### src/rtl/aes_128_arbiter.sv
// Round-robin scheduler sharing one aes_128 core between N_REQ requesters, with a tagged response register.
// Optional watchdog on the in-flight block is enabled by defining AES_ARB_WDOG_EN.
module aes_128_arbiter #(
    parameter int N_REQ = 4,
    localparam int ID_W = $clog2(N_REQ),
    parameter int WDOG_CYCLES = 64
) (
    input  logic                 clk,
    input  logic                 rst_n,
    input  logic [N_REQ-1:0]     req_valid,
    output logic [N_REQ-1:0]     req_ready,
    input  logic [N_REQ*128-1:0] req_data,
    input  logic [N_REQ*128-1:0] req_key,
    output logic                 rsp_valid,
    input  logic                 rsp_ready,
    output logic [127:0]         rsp_data,
    output logic [ID_W-1:0]      rsp_id,
    input  logic                 core_ready,
    input  logic                 core_valid,
    input  logic [127:0]         core_out,
    output logic [127:0]         core_in,
    output logic [127:0]         core_key,
    output logic                 busy,
    output logic                 wdog_err
);

    logic            busy_q;
    logic [ID_W-1:0] ptr_q;
    logic [ID_W-1:0] tag_q;
    logic [ID_W-1:0] sel;
    logic [ID_W:0]   idx;
    logic            found;
    logic            capture;
    logic            grant;
    logic            wdog_expire;
    logic            rsp_valid_q;
    logic [127:0]    rsp_data_q;
    logic [ID_W-1:0] rsp_id_q;

    assign capture = core_valid & busy_q;
    // Grant only when the output register is guaranteed free for this block's result.
    assign grant = core_ready & found & ~busy_q & ~capture & (~rsp_valid_q | rsp_ready);

    always_comb begin
        sel   = '0;
        found = 1'b0;
        idx   = '0;
        for (int i = 0; i < N_REQ; i++) begin
            idx = {1'b0, ptr_q} + (ID_W+1)'(i);
            if (idx >= (ID_W+1)'(N_REQ)) begin
                idx = idx - (ID_W+1)'(N_REQ);
            end
            if (!found && req_valid[idx[ID_W-1:0]]) begin
                sel   = idx[ID_W-1:0];
                found = 1'b1;
            end
        end
    end

    always_comb begin
        req_ready = '0;
        core_in   = '0;
        core_key  = '0;
        if (grant) begin
            req_ready[sel] = 1'b1;
            core_in        = req_data[int'(sel)*128 +: 128];
            core_key       = req_key[int'(sel)*128 +: 128];
        end
    end

    always_ff @(posedge clk or negedge rst_n) begin
        if (!rst_n) begin
            busy_q <= 1'b0;
            ptr_q  <= '0;
            tag_q  <= '0;
        end else begin
            if (grant) begin
                busy_q <= 1'b1;
                tag_q  <= sel;
                ptr_q  <= (sel == ID_W'(N_REQ-1)) ? '0 : sel + ID_W'(1);
            end else if (capture || wdog_expire) begin
                busy_q <= 1'b0;
            end
        end
    end

    always_ff @(posedge clk or negedge rst_n) begin
        if (!rst_n) begin
            rsp_valid_q <= 1'b0;
            rsp_data_q  <= '0;
            rsp_id_q    <= '0;
        end else begin
            if (capture) begin
                rsp_valid_q <= 1'b1;
                rsp_data_q  <= core_out;
                rsp_id_q    <= tag_q;
            end else if (rsp_valid_q && rsp_ready) begin
                rsp_valid_q <= 1'b0;
            end
        end
    end

`ifdef AES_ARB_WDOG_EN
    localparam int WD_W = $clog2(WDOG_CYCLES + 1);

    logic [WD_W-1:0] wdog_cnt;
    logic            wdog_err_q;

    // Down-counter loaded on grant; terminal count while still busy means the core never answered.
    assign wdog_expire = busy_q & ~capture & (wdog_cnt == '0);

    always_ff @(posedge clk or negedge rst_n) begin
        if (!rst_n) begin
            wdog_cnt   <= '0;
            wdog_err_q <= 1'b0;
        end else begin
            if (grant) begin
                wdog_cnt <= WD_W'(WDOG_CYCLES - 1);
            end else if (busy_q && !capture && wdog_cnt != '0) begin
                wdog_cnt <= wdog_cnt - WD_W'(1);
            end
            if (wdog_expire) begin
                wdog_err_q <= 1'b1;
            end
        end
    end

    assign wdog_err = wdog_err_q;
`else
    logic unused_wdog;

    assign unused_wdog = (WDOG_CYCLES > 0);
    assign wdog_expire = 1'b0;
    assign wdog_err    = 1'b0;
`endif

    assign busy      = busy_q;
    assign rsp_valid = rsp_valid_q;
    assign rsp_data  = rsp_data_q;
    assign rsp_id    = rsp_id_q;

endmodule

### config.mk
export PLATFORM = ihp-sg13g2
export DESIGN_NAME = aes_128_arbiter
export DESIGN_NICKNAME = d
export VERILOG_FILES = /design/src/rtl/aes_128_arbiter.sv
export SDC_FILE = /design/constraint.sdc
export NUM_CORES = 1
export LEC_CHECK = 0
export BUFFER_PORTS_ARGS = -buffer_cell sg13g2_buf_2
export CAP_MARGIN = 40
export CORE_AREA = 20 20 512 515
export CTS_BUF_LIST = sg13g2_buf_2
export CTS_CLUSTER_DIAMETER = 120
export DETAILED_ROUTE_END_ITERATION = 10
export DIE_AREA = 0 0 532 535
export PLACE_DENSITY = 0.35
export SKIP_LAST_GASP = 1
export SLEW_MARGIN = 15
export SYNTH_ARGS = -nofsm -noshare
export SYNTH_HDL_FRONTEND = slang
export SYNTH_SLANG_ARGS = --single-unit
### constraint.sdc
create_clock -name clk -period 1.45 [get_ports clk]
set_clock_uncertainty 0.05 [all_clocks]
set_input_delay 0.2175 -clock clk [delete_from_list [all_inputs] [get_ports clk]]
set_output_delay 0.2175 -clock clk [all_outputs]
set_load 0.005 [all_outputs]
==> results_dict.tcl, run 1 <==
set metrics [dict create \
    first_global_vias 28900 \
    htreeDepth 5 \
    cellPowerDensity_nw_per_um2 561 \
    nFillCells 17400 \
    clk_pin_slew_ps 70 \
    fmax_ghz 0.413 \
    synth_warnings 1 \
    cap_violations 0 \
    r2r_cells 9 \
    wl_um 251000 \
    hpwl_um 227000 \
    tap_cells 0 \
    hold_class "primary input to flop" \
    drc_errors 0 \
    path_class "flop to primary output" \
    clock_latency_ps 460 \
    ioPinCount 1554 \
    syn_inst 1952 \
    worstPathRequired_ps 1180 \
    grt.total_usage_pct 10.7 \
    viasPerCell 6.67 \
    die_h_um 535 \
    cts_sinks 136 \
    start_util_pct 13.0 \
    final_nets 5422 \
    syn_to_final_growth_pct 75.3 \
    io_buffers 1552 \
    die_w_um 532 \
    timing.rr.end "ptr_q[1]" \
    setup_viol 262 \
    gp_congestion 0.692 \
    synth_nets 3113 \
    max_slew_margin_pct 83.8 \
    worst-slew-pin-transition_ps 406 \
    cts_tree "built" \
    min_to "busy" \
    min_path_cells 4 \
    seq_area_frac_synth_pct 21.3 \
    synth_top_area_cell "nand4_1" \
    cp.arrival_ps 2160 \
    fin_crit_ps 2420 \
    slew_viol_final 0 \
    drv_fanout 1 \
    failed_checks "max-fanout violations, negative setup slack" \
    clockBufferDepth 3 \
    max-vdd-ir-drop_v 0.00841 \
    holdCritStartpoint "core_ready" \
    cts_buffers 49 \
    dp_slack_ps -1010 \
    cp-start-kind "flop" \
    timing.rr.start "ptr_q[0]" \
    leakagePower_nw 12100 \
    fp-row-count 130 \
    ant_nets 0 \
    synth_area_um2 31300 \
    grt_pass1_wl_um 317000 \
    post_synth_num_cell_types 28 \
    dieArea_um2 285000 \
    wl_per_cell_um 58.7 \
    fin_util_pct 22.7 \
    drt_iter0_drc 2362 \
    clockRootBuffer "buf_2" \
    period_share_pct 167 \
    drive_gt1_share_pct 51.7 \
    dr.pass1.iters 6 \
    vias 28500 \
    fin_tns_setup_ps -214320 \
    synth_top_cell_area_share_pct 44.6 \
    worst_slack_ps -973 \
    grt_max_degree 17 \
    power.total_mw 30.8 \
    path_max_fanout 7 \
    grt_setup_unrepaired "true" \
    crit_path_end_kind "primary output" \
    r2r_setup_slack_ps -20 \
    outcome "finished, violations left" \
    core-area_um2 242000 \
    finalHoldViolations 0 \
    synth.area.top_cells "nand4_1, dfrbpq_1, buf_16, buf_8, mux2_1" \
    avgSynthCellArea_um2 16.0 \
    grt_overflow_total 0 \
    antenna_found_initial 50 \
    synth-seq-cells 136 \
]
-- cell families after synthesis --
family                    synth area share (%)
other                                   0.0232
muxes                                     7.48
buffers and inverters                     25.5
DFF                                       21.3
and+or+nand+nor                           45.4
AOI/OAI and AO/OA                        0.272
xor gates and xnor gates                0.0464
-- through the flow --
stage	std cells	hold slack, ps	instance area (um^2)
final	4274	75.9	54900
after global routing	4271	70.1	54900
after CTS	4245	36.8	52200
after detailed placement	4021	227	47200
after global placement	4015	222	47200
after floorplan	1952	212	31800
-- how the worst max path moves through the flow --
| stage | depth (start not counted) | endpoint | startpoint | slack, ps |
|---|---|---|---|---|
| 2_1_floorplan | 10 | core_in[22] | req_valid[3] | -20 |
| 3_3_place_gp | 12 | core_key[1] | req_valid[3] | -830 |
| 3_5_place_dp | 15 | core_in[82] | req_valid[3] | -1010 |
| 4_1_cts | 10 | core_key[1] | ptr_q[0] | -1010 |
| 5_1_grt | 10 | core_key[1] | ptr_q[1] | -1180 |
| 6_report | 14 | core_in[49] | ptr_q[1] | -970 |
-- what timing repair did --
action / CTS / global route
pin swaps: 169 / 231
endpoints found under the hold margin: 130 / 1
setup buffers: 52 / 45
setup endpoints to repair: 262 / 262
hold buffers: 130 / 1
resized for setup: 243 / 272
-- cell usage in the layout, fill, tap and decap left out, types with 3 or more instances in the layout --
cell type,n
inv_1,10
buf_8,174
nand2_1,7
buf_2,1784
dfrbpq_2,3
buf_4,137
nor2_1,5
dlygate4sd3_1,131
nand4_1,1282
dfrbpq_1,133
o21ai_1,7
buf_16,100
mux2_1,129
antennanp,7
buf_1,346
-- state kept, by name (all words and copies together) (netlist names) --
| signal | count |
|---|---|
| rsp_data | 128 |
| ptr_q | 2 |
| rsp_id | 2 |
| tag_q | 2 |
| busy | 1 |
| rsp_valid | 1 |
-- metal layers --
layer / routed length (um) / GRT usage [%] / up-vias / share of wire, %
Metal3: 133000 / 20.7 / 1202 / 53
Metal4: 8730 / 0.462 / 148 / 3.5
Metal1: - / - / 13100 / -
Metal2: 108000 / 21.7 / 14100 / 43
Metal5: 1400 / 0.0285 / - / 0.56
-- power by group --
| part | internal [mW] | switching [mW] |
|---|---|---|
| clock network | 0.684 | 1.05 |
| logic | 11.7 | 9.89 |
| registers | 6.77 | 0.627 |
| total | 19.2 | 11.6 |
-- worst max-delay path: stages (launching register included) --
cell,delay [ps]
dfrbpq_2,240
nor2b_2,140
nand3_1,130
and4_1,130
buf_8,100
buf_2,100
buf_16,90
buf_16,80
buf_16,80
buf_1,80
buf_1,80
nand4_1,50
buf_2,90
nand4_1,170
buf_2,130
-- synth_stat cells --
master,instances
o21ai_1,7
tielo,1
dfrbpq_1,136
inv_1,3
buf_2,82
mux2_1,129
nand3_1,2
buf_16,71
buf_4,91
nand2_1,7
or3_2,1
nand3b_1,1
and4_2,1
buf_1,10
a21oi_1,1
a21o_1,1
xnor2_1,1
nor2_2,1
nand2_2,1
nand4_1,1282
nand2b_1,2
nor2b_1,1
nor2_1,5
and4_1,1
nor2b_2,1
and3_1,1
buf_8,111
or2_2,1
-- cell type report --
class                   instances  area [um^2]  share of cell area [%]
flip-flops and latches        136         6670                    12.1
multi-input cells            1447        16600                    30.3
repair buffers               2623        31000                    56.5
diodes                          7         38.1                  0.0694
clock buffers                  49          445                   0.810
clock inverters                 8         43.5                  0.0793
tie cells                       1         7.26                  0.0132
inverters                       3         18.1                  0.0331
Power figures use the tool's default switching activity.
==> inputs of run 2 (changes only) <==
MAX_ROUTING_LAYER = Metal4   (was unset)
==> results_dict.tcl, run 2 (same netlist as run 1, synthesis figures left out) <==
set metrics [dict create \
    clockRootBuffer "buf_2" \
    cp.arrival_ps 2140 \
    fin_crit_ps 2400 \
    grt_overflow_total 0 \
    leakagePower_nw 12100 \
    drt-metal2-wl_um 108000 \
    place_area_um2 47200 \
    worstPathRequired_ps 1180 \
    outcome "finished, violations left" \
    nFillCells 17500 \
    tap_cells 0 \
    mostFrequentLayoutCells "buf_2, nand4_1, buf_1" \
    syn_to_final_growth_pct 73.4 \
    hold-worst-slack_ps 71.2 \
    core-area_um2 242000 \
    worst_slack_ps -953 \
    dr.pass1.iters 5 \
    final_area_um2 54300 \
    path_max_fanout 7 \
    grt_pass1_wl_um 319000 \
    die_h_um 535 \
    wl_um 251000 \
    crit_path_end_kind "primary output" \
    critPathMostFrequentCell "buf_1" \
    fmax_ghz 0.416 \
    dp_slack_ps -1010 \
    drive_gt1_share_pct 51.2 \
    viasPerCell 6.62 \
    grt_max_degree 17 \
    wl_per_cell_um 58.2 \
    drt_iter0_drc 2158 \
    fin_tns_setup_ps -216470 \
    clk_pin_slew_ps 70 \
    grt.total_usage_pct 14.7 \
    dpl.cell_count 4021 \
    grt_setup_unrepaired "true" \
    drv_fanout 1 \
    metal4_length_um 8380 \
    final_nets 5415 \
    cp-start-kind "flop" \
    ant_nets 0 \
    antenna_found_initial 47 \
    cts_sinks 136 \
    cts_buffers 49 \
    cts_tree "built" \
    drc_errors 0 \
    slew_viol_final 0 \
    start_util_pct 13.0 \
    path_cells "nor2b_2 -> nand3_1 -> nand4_1 -> buf_2 -> buf_1 -> buf_1 -> buf_1 -> buf_8 -> buf_1 -> buf_1 -> nand4_1 -> nand4_1 -> buf_2" \
    vias 28500 \
    hpwl_um 227000 \
    failed_checks "max-fanout violations, negative setup slack" \
    worst-slew-pin-transition_ps 391 \
    max_slew_margin_pct 84.4 \
    final_common_cell "buf_2" \
    cp_slowest_cell "dfrbpq_2" \
    clock_latency_ps 460 \
    power.total_mw 30.1 \
    period_share_pct 166 \
    first_global_vias 29400 \
    fp-row-count 130 \
    path_class "flop to primary output" \
    finalNonFillerCells 4307 \
    cellPowerDensity_nw_per_um2 554 \
    wl_metal3_um 134000 \
    fin_util_pct 22.5 \
    hold_class "primary input to flop" \
    finalHoldViolations 0 \
    max-vdd-ir-drop_v 0.00872 \
    cap_violations 0 \
    slowest_delay_ps 240 \
    setup_viol 261 \
    dieArea_um2 285000 \
    largest_register_ffs 128 \
    routed.top_layer "Metal4" \
    clockBufferDepth 3 \
    die_w_um 532 \
    htreeDepth 5 \
    io_buffers 1552 \
    ioPinCount 1554 \
    gp_congestion 0.878 \
]
## run 2: repair_timing
item | CTS | global route
gates cloned | 0 | 0
endpoints found under the setup margin | 262 | 262
gates resized for setup | 243 | 182
hold endpoints to repair | 130 | 1
hold buffers | 130 | 1
pin swaps | 169 | 122
setup buffers | 52 | 35
## run 2: worst paths after layout
| check | endpoint | startpoint | slack, ps | cells after the start |
|---|---|---|---|---|
| hold / removal | busy | core_ready | 70 | 4 |
| min in group asynchronous | rsp_data[36] | rst_n | 330 | 2 |
| setup reg to reg | ptr_q[1] | ptr_q[1] | -100 | 10 |
| hold reg to reg | tag_q[0] | tag_q[0] | 240 | 2 |
| max in group asynchronous | rsp_data[111] | rst_n | 480 | 4 |
| setup / recovery | core_in[109] | ptr_q[1] | -950 | 13 |
## run 2: area by class of cell
type	count	area (um^2)	share of cell area, %
inverter	3	18.1	0.0334
clock inverter	8	43.5	0.0802
multi-input combinational	1447	16600	30.7
antenna	47	256	0.471
timing repair buffer	2616	30200	55.6
tie	1	7.26	0.0134
sequential	136	6670	12.3
clock buffer	49	445	0.819
## run 2: power breakdown
group / switching, mW / internal (mW)
clock network: 1.05 / 0.684
registers: 0.635 / 6.77
logic: 9.82 / 11.1
## run 2: worst max-delay path, delay by kind of cell (launching register included)
| family | cells | cell delay (ps) |
|---|---|---|
| AND/OR/NAND/NOR | 5 | 550 |
| flip-flops | 1 | 240 |
| buffers and inverters | 8 | 880 |
## run 2: routing by layer
| layer | vias up | GRT usage, % |
|---|---|---|
| Metal5 | - | - |
| Metal4 | 0 | 0.382 |
| Metal3 | 1045 | 20.7 |
| Metal2 | 14400 | 21.8 |
| Metal1 | 13100 | - |
